This design was run with modified .lib files in place of the original ASAP7 PDK's. Gate delays, capacitances and power were changed (see the excerpt below), so these are not the results of the original ASAP7. The PDK's .lef, .gds and wire RC files are unchanged.

`src/rtl/seven_segment_mux_driver.sv`:
```
// Binary-to-decimal multiplexed seven-segment driver: sequential double-dabble
// conversion feeding a registered digit scan with optional leading-zero blanking.
module seven_segment_mux_driver #(
   parameter int WIDTH       = 8,
   parameter int DIGITS      = 3,
   parameter int REFRESH_DIV = 1000,
   parameter int ACTIVE_LOW  = 0,
   parameter int BLANK_LZ    = 1
) (
   input  logic              clk,
   input  logic              rst_n,
   input  logic              load,
   input  logic [WIDTH-1:0]  num,
   output logic              busy,
   output logic              overflow,
   output logic [6:0]        seg,
   output logic [DIGITS-1:0] an
);

   localparam int CW = (WIDTH > 1) ? $clog2(WIDTH) : 1;
   localparam int RW = (REFRESH_DIV > 1) ? $clog2(REFRESH_DIV) : 1;
   localparam int IW = (DIGITS > 1) ? $clog2(DIGITS) : 1;
   localparam logic POL = (ACTIVE_LOW != 0);

   function automatic logic [63:0] pow10(input int n);
      logic [63:0] p;
      p = 64'd1;
      for (int i = 0; i < n; i++) p = p * 64'd10;
      return p;
   endfunction

   localparam logic [63:0] LIMIT = pow10(DIGITS);

   function automatic logic [6:0] enc(input logic [3:0] d);
      case (d)
         4'd0:    enc = 7'h3F;
         4'd1:    enc = 7'h06;
         4'd2:    enc = 7'h5B;
         4'd3:    enc = 7'h4F;
         4'd4:    enc = 7'h66;
         4'd5:    enc = 7'h6D;
         4'd6:    enc = 7'h7D;
         4'd7:    enc = 7'h07;
         4'd8:    enc = 7'h7F;
         4'd9:    enc = 7'h6F;
         default: enc = 7'h00;
      endcase
   endfunction

   typedef enum logic {IDLE, CONV} state_t;

   state_t              state_q, state_d;
   logic                accept, commit, last;
   logic [CW-1:0]       cnt_q;
   logic [WIDTH-1:0]    sr_q, sr_nx;
   logic [4*DIGITS-1:0] bcd_q, bcd_adj, bcd_nx;
   logic                ovf_pend_q, ovf_q;
   logic [4*DIGITS-1:0] disp_q;

   assign last     = (state_q == CONV) && (cnt_q == CW'(WIDTH - 1));
   assign busy     = (state_q == CONV);
   assign overflow = ovf_q;

   always_ff @(posedge clk or negedge rst_n) begin
      if (!rst_n) state_q <= IDLE;
      else        state_q <= state_d;
   end

   always_comb begin
      state_d = state_q;
      accept  = 1'b0;
      commit  = 1'b0;
      case (state_q)
         IDLE: if (load) begin
            accept  = 1'b1;
            state_d = CONV;
         end
         CONV: if (last) begin
            commit  = 1'b1;
            state_d = IDLE;
         end
         default: state_d = IDLE;
      endcase
   end

   // One double-dabble step: correct nibbles >= 5, then shift the whole {bcd,sr} left.
   always_comb begin
      bcd_adj = bcd_q;
      for (int i = 0; i < DIGITS; i++) begin
         if (bcd_q[4*i +: 4] >= 4'd5) bcd_adj[4*i +: 4] = bcd_q[4*i +: 4] + 4'd3;
      end
      {bcd_nx, sr_nx} = {bcd_adj, sr_q} << 1;
   end

   always_ff @(posedge clk or negedge rst_n) begin
      if (!rst_n) begin
         cnt_q      <= '0;
         sr_q       <= '0;
         bcd_q      <= '0;
         ovf_pend_q <= 1'b0;
         disp_q     <= '0;
         ovf_q      <= 1'b0;
      end else begin
         if (accept) begin
            sr_q       <= num;
            bcd_q      <= '0;
            cnt_q      <= '0;
            ovf_pend_q <= ({{(64-WIDTH){1'b0}}, num} >= LIMIT);
         end else if (state_q == CONV) begin
            sr_q  <= sr_nx;
            bcd_q <= bcd_nx;
            cnt_q <= cnt_q + 1'b1;
         end
         if (commit) begin
            disp_q <= bcd_nx;
            ovf_q  <= ovf_pend_q;
         end
      end
   end

   logic [RW-1:0]     rcnt_q;
   logic [IW-1:0]     idx_q, idx_nx;
   logic              rwrap;
   logic [DIGITS-1:0] blank;
   logic              zero_above, blk;
   logic [3:0]        digit;
   logic [6:0]        pat;

   assign rwrap  = (rcnt_q == RW'(REFRESH_DIV - 1));
   assign idx_nx = !rwrap ? idx_q : (idx_q == IW'(DIGITS - 1)) ? '0 : idx_q + 1'b1;

   // The output register is loaded from the next index so an/seg move with the counter wrap.
   always_comb begin
      zero_above = 1'b1;
      blank      = '0;
      digit      = 4'd0;
      blk        = 1'b0;
      for (int k = DIGITS - 1; k >= 0; k--) begin
         zero_above = zero_above && (disp_q[4*k +: 4] == 4'd0);
         blank[k]   = (BLANK_LZ != 0) && (k != 0) && zero_above;
      end
      for (int k = 0; k < DIGITS; k++) begin
         if (IW'(k) == idx_nx) begin
            digit = disp_q[4*k +: 4];
            blk   = blank[k];
         end
      end
      if (ovf_q)    pat = 7'h40;
      else if (blk) pat = 7'h00;
      else          pat = enc(digit);
   end

   always_ff @(posedge clk or negedge rst_n) begin
      if (!rst_n) begin
         rcnt_q <= '0;
         idx_q  <= '0;
         seg    <= {7{POL}} ^ 7'h3F;
         an     <= {DIGITS{POL}} ^ DIGITS'(1);
      end else begin
         rcnt_q <= rwrap ? '0 : rcnt_q + 1'b1;
         idx_q  <= idx_nx;
         seg    <= {7{POL}} ^ pat;
         an     <= {DIGITS{POL}} ^ (DIGITS'(1) << idx_nx);
      end
   end

endmodule

```
`config.mk`:
```
export PLATFORM = asap7
export DESIGN_NAME = seven_segment_mux_driver
export DESIGN_NICKNAME = d
export VERILOG_FILES = /design/src/rtl/seven_segment_mux_driver.sv
export SDC_FILE = /design/constraint.sdc
export NUM_CORES = 1
export LEC_CHECK = 0
export ABC_AREA = 1
export ABC_CLOCK_PERIOD_IN_PS = 310
export BUFFER_PORTS_ARGS = -buffer_cell BUFx2_ASAP7_75t_R
export CAP_MARGIN = 40
export CORE_UTILIZATION = 30
export CORNER = TC
export CTS_BUF_LIST = BUFx4_ASAP7_75t_R BUFx8_ASAP7_75t_R
export DETAILED_ROUTE_END_ITERATION = 8
export SYNTH_ARGS = -nofsm -noshare
export SYNTH_HDL_FRONTEND = slang
export SYNTH_SLANG_ARGS = --single-unit
export TC_NLDM_LIB_FILES = /design/modified/asap7sc7p5t_AO_RVT_TT_nldm_211120.lib /design/modified/asap7sc7p5t_INVBUF_RVT_TT_nldm_220122.lib /design/modified/asap7sc7p5t_OA_RVT_TT_nldm_211120.lib /design/modified/asap7sc7p5t_SIMPLE_RVT_TT_nldm_211120.lib /design/modified/asap7sc7p5t_SEQ_RVT_TT_nldm_220123.lib
```
`constraint.sdc`:
```
# times in ps, capacitances in fF
create_clock -name clk -period 310 [get_ports clk]
set_input_delay 15.5 -clock clk [delete_from_list [all_inputs] [get_ports clk]]
set_output_delay 15.5 -clock clk [all_outputs]
set_load 1 [all_outputs]
```
`asap7_excerpts/config.mk`:
```
# Excerpt of asap7/config.mk
# A value set with ?= is a default, which the design's own settings replace.
export DONT_USE_CELLS          = *x1p*_ASAP7* *xp*_ASAP7*
export DONT_USE_CELLS          += SDF* ICG*
export IO_PLACER_H             ?= M4
export IO_PLACER_V             ?= M5
export PLACE_DENSITY ?= 0.60
export MIN_ROUTING_LAYER       ?= M2
export MIN_CLK_ROUTING_LAYER   ?= M4
export MAX_ROUTING_LAYER       ?= M7
```
`asap7_excerpts/tech.lef`:
```
# Excerpt of asap7/lef/asap7_tech_1x_201209.lef
LAYER M2
  TYPE ROUTING ;
  DIRECTION HORIZONTAL ;
  WIDTH 0.018 ;
  PITCH 0.045 0.036 ;
END M2
LAYER M3
  TYPE ROUTING ;
  DIRECTION VERTICAL ;
  PITCH 0.036 ;
  WIDTH 0.018 ;
END M3
LAYER M4
  TYPE ROUTING ;
  DIRECTION HORIZONTAL ;
  PITCH 0.048 ;
  WIDTH 0.024 ;
END M4
LAYER M5
  TYPE ROUTING ;
  DIRECTION VERTICAL ;
  PITCH 0.048 ;
  WIDTH 0.024 ;
END M5
LAYER M6
  TYPE ROUTING ;
  DIRECTION HORIZONTAL ;
  PITCH 0.064 ;
  WIDTH 0.032 ;
END M6
LAYER M7
  TYPE ROUTING ;
  DIRECTION VERTICAL ;
  PITCH 0.064 ;
  WIDTH 0.032 ;
  TYPE ROUTING ;
  DIRECTION VERTICAL ;
END M7
# Excerpt of asap7/lef/asap7sc7p5t_28_R_1x_220121a.lef
SITE asap7sc7p5t
  CLASS CORE ;
  SIZE 0.054 BY 0.270 ;
END asap7sc7p5t
```
`asap7_excerpts/setRC.tcl`:
```
# Excerpt of asap7/setRC.tcl
# kohm/um and fF/um, for estimates until the routed wires are extracted.
set_layer_rc -layer M2 -resistance 4.62311E-02 -capacitance 1.84542E-01
set_layer_rc -layer M3 -resistance 3.63251E-02 -capacitance 1.53955E-01
set_layer_rc -layer M4 -resistance 2.03083E-02 -capacitance 1.89434E-01
set_layer_rc -layer M5 -resistance 1.93005E-02 -capacitance 1.71593E-01
set_layer_rc -layer M6 -resistance 1.18619E-02 -capacitance 1.76146E-01
set_layer_rc -layer M7 -resistance 1.25311E-02 -capacitance 1.47030E-01
set_wire_rc -signal -resistance 3.23151E-02 -capacitance 1.73323E-01
set_wire_rc -clock -resistance 5.13971E-02 -capacitance 1.44549E-01
```
`asap7_excerpts/modified/cells.lib`:
```
/* modified .lib (not the original values) */
/* Excerpt of the modified library that the flow read. Cells: for some kinds of gate, the type with
   the most total area after synthesis of the first run. Some cells of the worst setup path after
   layout of the first run are included. Some of that path's arcs have their delay table, with only
   the index points near the path's slews and loads. The other tables are samples, cut to their
   first index points. Units and nominal conditions, the same in each file, are given once.
   Everything else is left out. */
/* /design/modified/asap7sc7p5t_AO_RVT_TT_nldm_211120.lib (modified) */
library (asap7sc7p5t_AO_RVT_TT_nldm_211120) {
  delay_model : table_lookup;
  capacitive_load_unit (1,ff);
  leakage_power_unit : "1pW";
  time_unit : "1ps";
  voltage_unit : "1V";
  input_threshold_pct_fall : 50;
  input_threshold_pct_rise : 50;
  nom_voltage : 0.7;
  output_threshold_pct_fall : 50;
  output_threshold_pct_rise : 50;
  slew_lower_threshold_pct_fall : 10;
  slew_lower_threshold_pct_rise : 10;
  slew_upper_threshold_pct_fall : 90;
  slew_upper_threshold_pct_rise : 90;
  lu_table_template (delay_template_7x7_x1) {
    variable_1 : input_net_transition;
    variable_2 : total_output_net_capacitance;
  }
  cell (AO22x1_ASAP7_75t_R) {
    area : 0.13122;
    leakage_power () {
      value : 138.19;
    }
    pin (Y) {
      direction : output;
      function : "(A1 * A2) + (B1 * B2)";
      timing () {
        related_pin : "A1";
        timing_sense : positive_unate;
        timing_type : combinational;
        cell_rise (delay_template_7x7_x1) {
          index_1 ("5, 10, 20");
          index_2 ("0.72, 1.44");
          values ( \
            "21.2655, 24.897", \
            "22.4635, 26.0923", \
            "24.7992, 28.4197" \
          );
        }
      }
    }
    pin (A1) {
      direction : input;
      capacitance : 0.335957;
    }
    pin (A2) {
      direction : input;
      capacitance : 0.367718;
    }
    pin (B1) {
      direction : input;
      capacitance : 0.357239;
    }
    pin (B2) {
      direction : input;
      capacitance : 0.381098;
    }
  }
}
/* /design/modified/asap7sc7p5t_INVBUF_RVT_TT_nldm_220122.lib (modified) */
library (asap7sc7p5t_INVBUF_RVT_TT_nldm_211120) {
  lu_table_template (delay_template_7x7_x1) {
    variable_1 : input_net_transition;
    variable_2 : total_output_net_capacitance;
  }
  power_lut_template (power_template_7x7_x1) {
    variable_1 : input_transition_time;
    variable_2 : total_output_net_capacitance;
  }
  cell (BUFx2_ASAP7_75t_R) {
    area : 0.0729;
    leakage_power () {
      value : 170.532;
    }
    pin (Y) {
      direction : output;
      function : "A";
      timing () {
        related_pin : "A";
        timing_sense : positive_unate;
        timing_type : combinational;
        cell_rise (delay_template_7x7_x1) {
          index_1 ("5, 10, 20");
          index_2 ("1.44, 2.88, 5.76");
          values ( \
            "14.7396, 17.6254, 22.8257", \
            "16.2869, 19.112, 24.4076", \
            "19.0986, 21.9429, 27.1202" \
          );
        }
      }
    }
    pin (A) {
      direction : input;
      capacitance : 0.512908;
    }
  }
  cell (INVx1_ASAP7_75t_R) {
    area : 0.04374;
    leakage_power () {
      value : 76.2266;
    }
    pin (Y) {
      direction : output;
      function : "!A";
      internal_power () {
        related_pin : "A";
        rise_power (power_template_7x7_x1) {
          index_1 ("5, 10, 20");
          index_2 ("0.72, 1.44");
          values ( \
            "0.181148, 0.185888", \
            "0.173193, 0.177665", \
            "0.170404, 0.17323" \
          );
        }
      }
    }
    pin (A) {
      direction : input;
      capacitance : 0.526939;
    }
  }
  cell (INVx2_ASAP7_75t_R) {
    area : 0.05832;
    pin (Y) {
      direction : output;
      function : "!A";
      timing () {
        related_pin : "A";
        timing_sense : negative_unate;
        timing_type : combinational;
        cell_rise (delay_template_7x7_x1) {
          index_1 ("5, 10");
          index_2 ("1.44, 2.88");
          values ( \
            "4.93504, 7.1552", \
            "6.29231, 8.50242" \
          );
        }
      }
    }
    pin (A) {
      direction : input;
      capacitance : 1.01389;
    }
  }
  cell (INVx3_ASAP7_75t_R) {
    area : 0.0729;
    pin (Y) {
      direction : output;
      function : "!A";
      timing () {
        related_pin : "A";
        timing_sense : negative_unate;
        timing_type : combinational;
        cell_fall (delay_template_7x7_x1) {
          index_1 ("10, 20, 40");
          index_2 ("1.44, 2.88, 5.76");
          values ( \
            "4.88727, 6.34268, 8.72754", \
            "6.37341, 8.35073, 11.3774", \
            "8.28522, 11.0368, 15.1925" \
          );
        }
      }
    }
    pin (A) {
      direction : input;
      capacitance : 1.50183;
    }
  }
}
/* /design/modified/asap7sc7p5t_OA_RVT_TT_nldm_211120.lib (modified) */
library (asap7sc7p5t_OA_RVT_TT_nldm_211120) {
  lu_table_template (delay_template_7x7_x1) {
    variable_1 : input_net_transition;
    variable_2 : total_output_net_capacitance;
  }
  cell (OAI21x1_ASAP7_75t_R) {
    area : 0.11664;
    leakage_power () {
      value : 235.343;
    }
    pin (Y) {
      direction : output;
      function : "(!A1 * !A2) + (!B)";
      timing () {
        related_pin : "A1";
        timing_sense : negative_unate;
        timing_type : combinational;
        cell_rise (delay_template_7x7_x1) {
          index_1 ("5, 10");
          index_2 ("0.72, 1.44, 2.88");
          values ( \
            "10.8482, 13.8405, 19.7791", \
            "12.441, 15.4634, 21.4394" \
          );
        }
      }
    }
    pin (A1) {
      direction : input;
      capacitance : 0.934416;
    }
    pin (A2) {
      direction : input;
      capacitance : 0.800097;
    }
    pin (B) {
      direction : input;
      capacitance : 1.05058;
    }
  }
}
/* /design/modified/asap7sc7p5t_SIMPLE_RVT_TT_nldm_211120.lib (modified) */
library (asap7sc7p5t_SIMPLE_RVT_TT_nldm_211120) {
  lu_table_template (delay_template_7x7_x1) {
    variable_1 : input_net_transition;
    variable_2 : total_output_net_capacitance;
  }
  power_lut_template (power_template_7x7_x1) {
    variable_1 : input_transition_time;
    variable_2 : total_output_net_capacitance;
  }
  cell (AND3x1_ASAP7_75t_R) {
    area : 0.08748;
    leakage_power () {
      value : 104.79;
    }
    pin (Y) {
      direction : output;
      function : "(A * B * C)";
      timing () {
        related_pin : "A";
        timing_sense : positive_unate;
        timing_type : combinational;
        cell_rise (delay_template_7x7_x1) {
          index_1 ("5, 10");
          index_2 ("0.72, 1.44");
          values ( \
            "23.6555, 27.7404", \
            "25.0549, 29.191" \
          );
        }
      }
    }
    pin (A) {
      direction : input;
      capacitance : 0.377443;
    }
    pin (B) {
      direction : input;
      capacitance : 0.35393;
    }
    pin (C) {
      direction : input;
      capacitance : 0.353466;
    }
  }
  cell (NAND2x1_ASAP7_75t_R) {
    area : 0.08748;
    leakage_power () {
      value : 81.1996;
    }
    pin (Y) {
      direction : output;
      function : "(!A) + (!B)";
      internal_power () {
        related_pin : "B";
        rise_power (power_template_7x7_x1) {
          index_1 ("5, 10");
          index_2 ("0.72, 1.44");
          values ( \
            "0.319927, 0.332653", \
            "0.307341, 0.317312" \
          );
        }
      }
    }
    pin (A) {
      direction : input;
      capacitance : 0.653521;
    }
    pin (B) {
      direction : input;
      capacitance : 0.653618;
    }
  }
  cell (NAND3x1_ASAP7_75t_R) {
    area : 0.16038;
    pin (Y) {
      direction : output;
      function : "(!A) + (!B) + (!C)";
      timing () {
        related_pin : "C";
        timing_sense : negative_unate;
        timing_type : combinational;
        cell_rise (delay_template_7x7_x1) {
          index_1 ("5, 10");
          index_2 ("1.44, 2.88, 5.76, 11.52");
          values ( \
            "11.6244, 15.5659, 23.3341, 38.7072", \
            "12.7845, 16.7491, 24.5194, 39.8927" \
          );
        }
      }
    }
    pin (A) {
      direction : input;
      capacitance : 0.853763;
    }
    pin (B) {
      direction : input;
      capacitance : 0.831818;
    }
    pin (C) {
      direction : input;
      capacitance : 0.79728;
    }
  }
  cell (NOR2x1_ASAP7_75t_R) {
    area : 0.08748;
    leakage_power () {
      value : 68.1121;
    }
    pin (Y) {
      direction : output;
      function : "(!A * !B)";
    }
    pin (A) {
      direction : input;
      capacitance : 0.801088;
    }
    pin (B) {
      direction : input;
      capacitance : 0.813744;
    }
  }
  cell (NOR2x2_ASAP7_75t_R) {
    area : 0.1458;
    pin (Y) {
      direction : output;
      function : "(!A * !B)";
      timing () {
        related_pin : "B";
        timing_sense : negative_unate;
        timing_type : combinational;
        cell_fall (delay_template_7x7_x1) {
          index_1 ("20, 40, 80, 160");
          index_2 ("2.88, 5.76, 11.52");
          values ( \
            "13.0022, 17.4144, 25.6111", \
            "17.1751, 22.9182, 31.8485", \
            "22.7455, 30.6969, 42.532", \
            "30.4951, 41.3197, 57.5902" \
          );
        }
      }
    }
    pin (A) {
      direction : input;
      capacitance : 1.54463;
    }
    pin (B) {
      direction : input;
      capacitance : 1.64066;
    }
  }
  cell (OR3x1_ASAP7_75t_R) {
    area : 0.08748;
    leakage_power () {
      value : 126.447;
    }
    pin (Y) {
      direction : output;
      function : "(A) + (B) + (C)";
      timing () {
        related_pin : "A";
        timing_sense : positive_unate;
        timing_type : combinational;
        cell_rise (delay_template_7x7_x1) {
          index_1 ("5, 10, 20");
          index_2 ("0.72, 1.44");
          values ( \
            "11.9742, 14.7285", \
            "13.4824, 16.2314", \
            "16.0699, 18.8256" \
          );
        }
      }
    }
    pin (A) {
      direction : input;
      capacitance : 0.455462;
    }
    pin (B) {
      direction : input;
      capacitance : 0.425858;
    }
    pin (C) {
      direction : input;
      capacitance : 0.426078;
    }
  }
  cell (TIEHIx1_ASAP7_75t_R) {
    area : 0.04374;
    leakage_power () {
      value : 0.745308;
    }
    pin (H) {
      direction : output;
      function : "1";
    }
  }
  cell (XOR2x2_ASAP7_75t_R) {
    area : 0.16038;
    leakage_power () {
      value : 409.194;
    }
    pin (Y) {
      direction : output;
      function : "(A * !B) + (!A * B)";
      timing () {
        related_pin : "A";
        timing_sense : positive_unate;
        timing_type : combinational;
        when : "!B";
        cell_rise (delay_template_7x7_x1) {
          index_1 ("5, 10");
          index_2 ("1.44, 2.88, 5.76");
          values ( \
            "20.1577, 23.5763, 29.4353", \
            "21.2133, 24.6296, 30.4885" \
          );
        }
      }
    }
    pin (A) {
      direction : input;
      capacitance : 0.865587;
    }
    pin (B) {
      direction : input;
      capacitance : 0.913709;
    }
  }
}
/* /design/modified/asap7sc7p5t_SEQ_RVT_TT_nldm_220123.lib (modified) */
library (asap7sc7p5t_SEQ_RVT_TT_nldm_220123) {
  lu_table_template (delay_template_7x7) {
    variable_1 : input_net_transition;
    variable_2 : total_output_net_capacitance;
  }
  power_lut_template (passive_power_template_7x1) {
    variable_1 : input_transition_time;
  }
  cell (DFFASRHQNx1_ASAP7_75t_R) {
    area : 0.37908;
    leakage_power () {
      value : 331.838;
    }
    pin (QN) {
      direction : output;
      function : "IQN";
      timing () {
        related_pin : "CLK";
        timing_sense : non_unate;
        timing_type : rising_edge;
        cell_rise (delay_template_7x7) {
          index_1 ("5, 10, 20");
          index_2 ("2.88, 5.76");
          values ( \
            "64.3516, 78.3176", \
            "66.0631, 80.03", \
            "69.393, 83.355" \
          );
        }
      }
    }
    pin (CLK) {
      direction : input;
      capacitance : 0.310142;
      internal_power () {
        when : "(!D * !RESETN * !SETN * !QN)";
        rise_power (passive_power_template_7x1) {
          index_1 ("5, 10, 20");
          values ( \
            "0.419212, 0.41465, 0.406988" \
          );
        }
      }
    }
    pin (D) {
      direction : input;
      capacitance : 0.376325;
    }
    pin (RESETN) {
      direction : input;
      capacitance : 0.495659;
    }
    pin (SETN) {
      direction : input;
      capacitance : 0.723232;
    }
    ff (IQN,IQNN) {
      clear : "!SETN";
      clocked_on : "CLK";
      next_state : "!D";
      preset : "!RESETN";
    }
  }
}
```
# results with the modified .lib
### Cells and area after synthesis of the first run, for the excerpt's cell types

Cells by type
* DFFASRHQNx1: number 58, total area 21.987 um^2
* NAND2x1: number 53, total area 4.636 um^2
* NAND3x1: number 21, total area 3.368 um^2
* INVx1: number 73, total area 3.193 um^2
* AO22x1: number 22, total area 2.887 um^2
* XOR2x2: number 8, total area 1.283 um^2
* OAI21x1: number 10, total area 1.166 um^2
* NOR2x1: number 12, total area 1.050 um^2
* BUFx2: number 12, total area 0.875 um^2
* NOR2x2: number 4, total area 0.583 um^2
* INVx2: number 9, total area 0.525 um^2
* AND3x1: number 5, total area 0.437 um^2
* OR3x1: number 4, total area 0.350 um^2
* INVx3: number 1, total area 0.073 um^2
* TIEHIx1: number 1, total area 0.044 um^2
* other types (10): number 39, total area 4.389 um^2
* all cells: number 332, total area 46.846 um^2

### Slew, load and delay along the final worst setup path of the first run

Loads are pin plus wire capacitance. Wire resistance can move a delay away from a plain table lookup.

* path type: flip-flop to flip-flop
* clock arrival at the launching flip-flop: 49.2 ps

Arc by arc
* DFFASRHQNx1: pins CLK->QN, edges rise->rise, input wire delay 0.0 ps, slew at the input 13.8 ps, fanout 3, load 3.24 fF, arc delay 68.9 ps, arrival at the output 118.2 ps
* NOR2x2: pins B->Y, edges rise->fall, input wire delay 0.3 ps, slew at the input 42.7 ps, fanout 4, load 3.85 fF, arc delay 19.3 ps, arrival at the output 137.8 ps
* NAND3x2: pins A->Y, edges fall->rise, input wire delay 0.5 ps, slew at the input 21.4 ps, fanout 2, load 2.61 fF, arc delay 12.1 ps, arrival at the output 150.4 ps
* INVx3: pins A->Y, edges rise->fall, input wire delay 0.2 ps, slew at the input 17.5 ps, fanout 5, load 4.64 fF, arc delay 9.5 ps, arrival at the output 160.1 ps
* NAND2x2: pins A->Y, edges fall->rise, input wire delay 0.3 ps, slew at the input 11.6 ps, fanout 8, load 5.14 fF, arc delay 13.3 ps, arrival at the output 173.6 ps
* NAND2x1: pins B->Y, edges rise->fall, input wire delay 0.8 ps, slew at the input 20.3 ps, fanout 1, load 1.42 fF, arc delay 8.7 ps, arrival at the output 183.1 ps
* NAND2x2: pins B->Y, edges fall->rise, input wire delay 0.1 ps, slew at the input 10.1 ps, fanout 7, load 7.27 fF, arc delay 14.6 ps, arrival at the output 197.8 ps
* NAND3x1: pins B->Y, edges rise->fall, input wire delay 0.7 ps, slew at the input 26.8 ps, fanout 1, load 0.81 fF, arc delay 8.6 ps, arrival at the output 207.1 ps
* NAND3x1: pins C->Y, edges fall->rise, input wire delay 0.1 ps, slew at the input 9.8 ps, fanout 5, load 3.57 fF, arc delay 18.5 ps, arrival at the output 225.7 ps
* NAND2x1: pins B->Y, edges rise->fall, input wire delay 0.1 ps, slew at the input 29.3 ps, fanout 1, load 0.95 fF, arc delay 8.4 ps, arrival at the output 234.2 ps
* NAND2x1: pins B->Y, edges fall->rise, input wire delay 0.1 ps, slew at the input 9.5 ps, fanout 3, load 2.88 fF, arc delay 12.6 ps, arrival at the output 246.8 ps
* NOR2x1: pins B->Y, edges rise->fall, input wire delay 0.1 ps, slew at the input 22.4 ps, fanout 2, load 1.63 fF, arc delay 13.9 ps, arrival at the output 260.9 ps
* NAND2x1: pins B->Y, edges fall->rise, input wire delay 0.1 ps, slew at the input 15.8 ps, fanout 1, load 0.69 fF, arc delay 7.9 ps, arrival at the output 268.9 ps
* NAND2x1: pins B->Y, edges rise->fall, input wire delay 0.0 ps, slew at the input 9.2 ps, fanout 1, load 1.03 fF, arc delay 5.9 ps, arrival at the output 274.9 ps
* INVx2: pins A->Y, edges fall->rise, input wire delay 0.0 ps, slew at the input 6.8 ps, fanout 1, load 0.47 fF, arc delay 3.9 ps, arrival at the output 278.8 ps

* data arrival time: 278.9 ps
* data required time: 342.4 ps
* path slack: 63.5 ps

# results with the modified .lib
==> results.sh, run 1 <==
export IMPL_grtUsagem4_pct=2.26
export IMPL_path_clk_slew_ps=14
export IMPL_place_port_buffers=21
export IMPL_track_usage_pct=4.35
export IMPL_clockBufferDepth=2
export IMPL_rrSetupSlack_ps=63
export IMPL_cts_buffers=9
export IMPL_grt_max_degree=59
export IMPL_post_route_util_pct=36.6
export IMPL_grt_overflow_total=0
export IMPL_layout_common_cells="INVx1, DFFASRHQNx1, TIEHIx1, NAND2x1, BUFx2"
export IMPL_layout_commonest_cell="INVx1"
export IMPL_drtIter0Drc=39
export IMPL_setup_ws_ps=63.5
export IMPL_fp_row_count=45
export IMPL_synthSimpleGateAreaFrac_pct=26.4
export IMPL_yosysUniqueCellTypes=25
export IMPL_cp_arrival_ps=279
export IMPL_ant_nets=0
export IMPL_place_hpwl_um=487
export IMPL_gp_congestion=0.507
export IMPL_leakagePower_nw=40.5
export IMPL_rr_worst_depth=14
export IMPL_fp_dieW_um=14.5
export IMPL_rsz0062_at_grt="false"
export IMPL_wl_per_cell_um=1.28
export IMPL_yosys_warnings=1
export IMPL_hold_class="primary input to asynchronous set/reset pin"
export IMPL_synth_top_area_cell="DFFASRHQNx1"
export IMPL_synth_comb_area_leader="simple AND/OR/NAND/NOR gates"
export IMPL_clock_sinks=58
export IMPL_drc=0
export IMPL_end_kind="register"
export IMPL_final_nets=436
export IMPL_vias_per_cell=5.35
export IMPL_ir_drop_mv=4.93
export IMPL_die_y_um=14.5
export IMPL_cts_root_buf="BUFx4"
export IMPL_fin_crit_ps=247
export IMPL_multi_input_area_um2=20.1
export IMPL_clk_latency_ps=50
export IMPL_avgSynthCellArea_um2=0.141
export IMPL_cts_resized=0
export IMPL_period_share_pct=79.5
export IMPL_ios=23
export IMPL_setup_viol=0
export IMPL_initial_core_util_pct=31.0
export IMPL_drt_wl_total_um=664
export IMPL_fp_coreArea_um2=151
export IMPL_n_antenna_cell=0
export IMPL_critPathRequiredTime_ps=342
export IMPL_finalHoldViolCount=0
export IMPL_slew_violations=0
export IMPL_setup_tns_ps=0
export IMPL_finalPower_mw=1.16
export IMPL_synth_top_area_share_pct=46.9
export IMPL_finalClockSkew_ps=3.15
export IMPL_die_area_um2=210
export IMPL_final_fill_count=688
export IMPL_syn_to_final_growth_pct=17.9
export IMPL_drt_pass1_iterations=3
export IMPL_register_area_um2=22.0
export IMPL_status="complete, no violations"
export IMPL_grt_most_used_layer="M2"
export IMPL_grt_m3_usage_pct=8.30
export IMPL_tritoncts="done"
export IMPL_ys_seq_area_share_pct=46.9
export IMPL_crit_path_max_fanout=8
export IMPL_synth_area_leaders="DFFASRHQNx1, NAND2x1, NAND3x1, INVx1, AO22x1"
export IMPL_whs_ps=4.19
export IMPL_synth_compound_area_share_pct=13.8
export IMPL_ys_ff_latch=58
export IMPL_synth_adder_area_share_pct=0
export IMPL_fmax_mhz=4060
export IMPL_drive_gt1_share_pct=20.5
export IMPL_syn_area_um2=46.8
export IMPL_grt_pass1_wl_mm=1.20
export IMPL_yosys_area_share_xor_xnor_pct=2.74
export IMPL_start_kind="register"
export IMPL_crit_type="register to register"
export IMPL_m2_usage_pct=9.65
export IMPL_grt_pass1_vias=2765
export IMPL_cap_violations=0
export IMPL_htreeDepth=3
export IMPL_preCtsSetupSlack_ps=66.7
export IMPL_vias=2782
export IMPL_crit_start="rcnt_q[0]"
export IMPL_r2r_end="seg[1]"
export IMPL_r2r_start="rcnt_q[0]"
export IMPL_worstMarginPinSlew_ps=176
export IMPL_pwr_density_cell_mw_per_mm2=21000
export IMPL_relSlewSlack_pct=45.1
export IMPL_synthCells=332
==> metrics by stage <==
step,area (µm²),cells
after floorplan,49.3,389
after global placement,52.8,490
after detailed placement,52.8,490
after CTS,55.2,520
after global routing,55.2,520
final,55.2,520
==> layout make-up <==
| class | instances | share of cell area, % |
|---|---|---|
| sequential | 58 | 39.8 |
| multi-input combinational | 177 | 36.4 |
| inverter | 83 | 6.86 |
| timing repair buffer | 37 | 4.94 |
| tap | 90 | 4.75 |
| tie | 59 | 4.67 |
| clock buffer | 12 | 2.22 |
| clock inverter | 4 | 0.369 |
==> metal layers <==
metal	wire length, µm	part of all wire (%)
M2	277	42
M3	318	48
M4	55	8.3
M5	12	1.8
M6	0	0
M7	0	0
==> logic make-up (layout without fill, tap and decap cells) <==
logic type,count (synthesis),count (layout)
flops,58,58
xor+xnor,8,8
compound gates,57,57
other cells,2,59
buf+inv,95,136
simple gates,112,112
==> sequential cells by signal, indices dropped and copies added (netlist names) <==
register	flops
bcd_q	12
disp_q	12
rcnt_q	10
sr_q	8
seg	7
an	3
cnt_q	3
idx_q	2
busy	1
==> report_power, final <==
group	leakage, nW	internal (mW)	switching (mW)	total (mW)
clock network	2.02	0.106	0.0606	0.167
registers	11.2	0.478	0.0387	0.517
logic	27.2	0.282	0.192	0.475
==> synth_stat cells (all sizes together) <==
| cell type | number |
|---|---|
| INV | 83 |
| NAND2 | 59 |
| DFFASRHQN | 58 |
| NAND3 | 23 |
| AO22 | 22 |
| NOR2 | 16 |
| AO21 | 15 |
| BUF | 12 |
| OAI21 | 10 |
| XOR2 | 8 |
| AND3 | 5 |
| OA21 | 4 |
| OR3 | 4 |
| AO32 | 3 |
| AOI21 | 3 |
| AND4 | 2 |
| OR2 | 2 |
| AND2 | 1 |
| TIEHI | 1 |
| TIELO | 1 |
==> how the worst max path moves through the flow <==
stage               cells past startpoint   endpoint
global route                           14     seg[1]
detailed placement                     14     seg[1]
finish                                 14     seg[1]
floorplan                               9  rcnt_q[8]
CTS                                    14     seg[1]
global placement                       14     seg[1]
==> critical path, stage by stage, from the launching register on <==
cell,delay [ps]
DFFASRHQNx1,69
NOR2x2,19
NAND3x2,12
INVx3,9
NAND2x2,13
NAND2x1,9
NAND2x2,15
NAND3x1,9
NAND3x1,18
NAND2x1,8
NAND2x1,13
NOR2x1,14
NAND2x1,8
NAND2x1,6
INVx2,4
==> timing repair <==
| item | 4_1_cts | 5_1_grt |
|---|---|---|
| setup buffers | 0 | 0 |
| hold buffers | 14 | 0 |
| endpoints found under the setup margin | 0 | 0 |
| hold endpoints to repair | 60 | 0 |
Note: power is estimated with default switching activity, not from simulation.
==> run 2: changes to the inputs <==
--- a/config.mk
+++ b/config.mk
@@ -5,8 +5,8 @@
 export SDC_FILE = /design/constraint.sdc
 export NUM_CORES = 1
 export LEC_CHECK = 0
-export ABC_AREA = 1
-export ABC_CLOCK_PERIOD_IN_PS = 310
+export ABC_AREA = 0
+export ABC_CLOCK_PERIOD_IN_PS = 241
 export BUFFER_PORTS_ARGS = -buffer_cell BUFx2_ASAP7_75t_R
 export CAP_MARGIN = 40
 export CORE_UTILIZATION = 30
==> constraint.sdc (replaced) <==
# times in ps, capacitances in fF
create_clock -name clk -period 241 [get_ports clk]
set_input_delay 12.05 -clock clk [delete_from_list [all_inputs] [get_ports clk]]
set_output_delay 12.05 -clock clk [all_outputs]
set_load 1 [all_outputs]
# results with the modified .lib
==> results.sh, run 2 <==
export IMPL_status="complete, but fails checks"
export IMPL_violations="negative setup slack"
export IMPL_wl_m2_um=324
export IMPL_vias_per_cell=6.02
export IMPL_n_antenna_cell=0
export IMPL_clock_sinks=58
export IMPL_die_area_um2=212
export IMPL_avgSynthCellArea_um2=0.145
export IMPL_ant_nets=0
export IMPL_wl_per_cell_um=1.48
export IMPL_yosys_top_cells_count="DFFASRHQNx1, NAND2x1, INVx1"
export IMPL_worstMarginPinSlew_ps=104
export IMPL_async_flop_share_pct=100
export IMPL_setup_viol=14
export IMPL_ir_drop_mv=5.64
export IMPL_place_hpwl_um=558
export IMPL_hold_class="primary input to asynchronous set/reset pin"
export IMPL_place_port_buffers=21
export IMPL_clk_latency_ps=50
export IMPL_period_share_pct=127
export IMPL_syn_to_final_growth_pct=22.2
export IMPL_synth_most_common_cell="DFFASRHQNx1"
export IMPL_crit_type="register to register"
export IMPL_grt_overflow_total=0
export IMPL_slew_violations=0
export IMPL_clockBufferDepth=2
export IMPL_layout_common_cells="DFFASRHQNx1, TIEHIx1, BUFx2, BUFx3, INVx1"
export IMPL_leakagePower_nw=54.7
export IMPL_m3WireLength_um=393
export IMPL_fp_coreArea_um2=156
export IMPL_crit_path_max_fanout=6
export IMPL_gp_congestion=0.509
export IMPL_drc=0
export IMPL_drtIter0Drc=101
export IMPL_fp_row_count=46
export IMPL_preCtsSetupSlack_ps=-69.3
export IMPL_synthCells=327
export IMPL_wl_m4_um=60
export IMPL_path_clk_slew_ps=14
export IMPL_top_regs="bcd_q x12, disp_q x12, rcnt_q x10"
export IMPL_top_layer="M5"
export IMPL_synth_top_area_cell="DFFASRHQNx1"
export IMPL_vias=3227
export IMPL_synth_area_leaders="DFFASRHQNx1, NAND2x1, OA21x2, AND3x1, AOI21x1"
export IMPL_drt_pass1_iterations=3
export IMPL_pwr_density_cell_mw_per_mm2=28700
export IMPL_post_route_util_pct=37.3
export IMPL_setup_ws_ps=-65.6
export IMPL_grt_max_degree=38
export IMPL_syn_area_um2=47.4
export IMPL_drt_wl_total_um=792
export IMPL_cap_violations=0
export IMPL_ios=23
export IMPL_critPathRequiredTime_ps=273
export IMPL_yosysUniqueCellTypes=30
export IMPL_final_fill_count=729
export IMPL_die_y_um=14.6
export IMPL_end_kind="register"
export IMPL_fmax_mhz=3260
export IMPL_ys_flop_type="DFFASRHQNx1"
export IMPL_whs_ps=2.18
export IMPL_fin_crit_ps=307
export IMPL_yosys_warnings=1
export IMPL_rsz0062_at_grt="true"
export IMPL_cts_root_buf="BUFx4"
export IMPL_ys_ff_latch=58
export IMPL_grt_pass1_wl_mm=1.36
export IMPL_synth_top_area_share_pct=46.4
export IMPL_rrSetupSlack_ps=-66
export IMPL_fp_dieW_um=14.6
export IMPL_drive_gt1_share_pct=35.6
export IMPL_finalClockSkew_ps=2.57
export IMPL_cts_buffers=9
export IMPL_ys_seq_area_share_pct=46.4
export IMPL_htreeDepth=3
export IMPL_final_nets=450
export IMPL_tritoncts="done"
export IMPL_initial_core_util_pct=30.5
export IMPL_relSlewSlack_pct=67.6
export IMPL_grt_pass1_vias=2996
export IMPL_cp_arrival_ps=339
export IMPL_track_usage_pct=4.93
export IMPL_finalHoldViolCount=0
export IMPL_start_kind="register"
[run 2: changes by cell type in the layout (fill, tap and decap cells not counted), moves of 14 or more]
cell | previous run | this run
AND3x1 | 5 | 25
AO22x1 | 22 | 0
BUFx3 | 2 | 33
INVx1 | 75 | 29
NAND2x1 | 53 | 27
NAND3x1 | 21 | 0
OA211x2 | 0 | 14
OA21x2 | 4 | 23
OR3x1 | 4 | 19
[run 2: final cells by class]
class,count,area (µm²),share of cell area (%)
multi-input combinational,215,22.4,38.6
sequential,58,22.0,37.9
timing repair buffer,70,5.88,10.1
tap,92,2.68,4.63
tie,59,2.58,4.45
inverter,26,1.17,2.01
clock buffer,10,1.02,1.76
clock inverter,6,0.277,0.478
[run 2: kinds of logic after synthesis]
family                   share of synthesized area [%]
AND/OR/NAND/NOR                                   22.4
AO/OA/AOI/OAI                                     20.4
flip-flops                                        46.4
buffers and inverters                             7.25
XOR/XNOR                                          3.07
other                                            0.184
adder cells (fa/ha/maj)                          0.277
[run 2: layer usage]
metal  global-route usage [%]  vias to the layer above
M1                          -                     1278
M2                       10.6                     1811
M3                       9.80                      124
M4                       2.24                       14
M5                       1.46                        0
M6                          0                        0
M7                          0                        -
[run 2: metrics by stage]
stage	cells	power [mW]	setup TNS, ps	cell area, µm²
after floorplan	384	1.39	-543	50.0
after global placement	502	1.46	-496	54.8
after detailed placement	502	1.47	-520	54.8
after CTS	536	1.67	-529	57.8
after global routing	536	1.72	-644	58.0
final	536	1.66	-525	58.0
[run 2: final timing paths]
check,endpoint,cells past startpoint,start
min reg2reg,sr_q[4],1,sr_q[3]
max in group asynchronous,seg[6],5,rst_n
min in group clk,sr_q[0],3,num[0]
min,an[0],4,rst_n
max reg2reg,seg[0],7,rcnt_q[1]
max,seg[0],7,rcnt_q[1]
[run 2: what timing repair did]
item	CTS	global route
setup endpoints to repair	14	16
pin swaps	13	5
resized for setup	5	3
cloned	1	0
setup buffers	5	0
hold buffers	12	0
hold endpoints to repair	45	0
[run 2: critical path, stage by stage (launching register included)]
cell	delay (ps)
DFFASRHQNx1	66
OR3x1	39
OR5x1	44
OA211x2	40
OR3x1	37
OAI21x1	15
AO32x1	25
AND2x2	21
[run 2: report_power, final]
group / internal (mW) / switching [mW]
registers: 0.635 / 0.0779
clock network: 0.117 / 0.0776
logic: 0.500 / 0.257
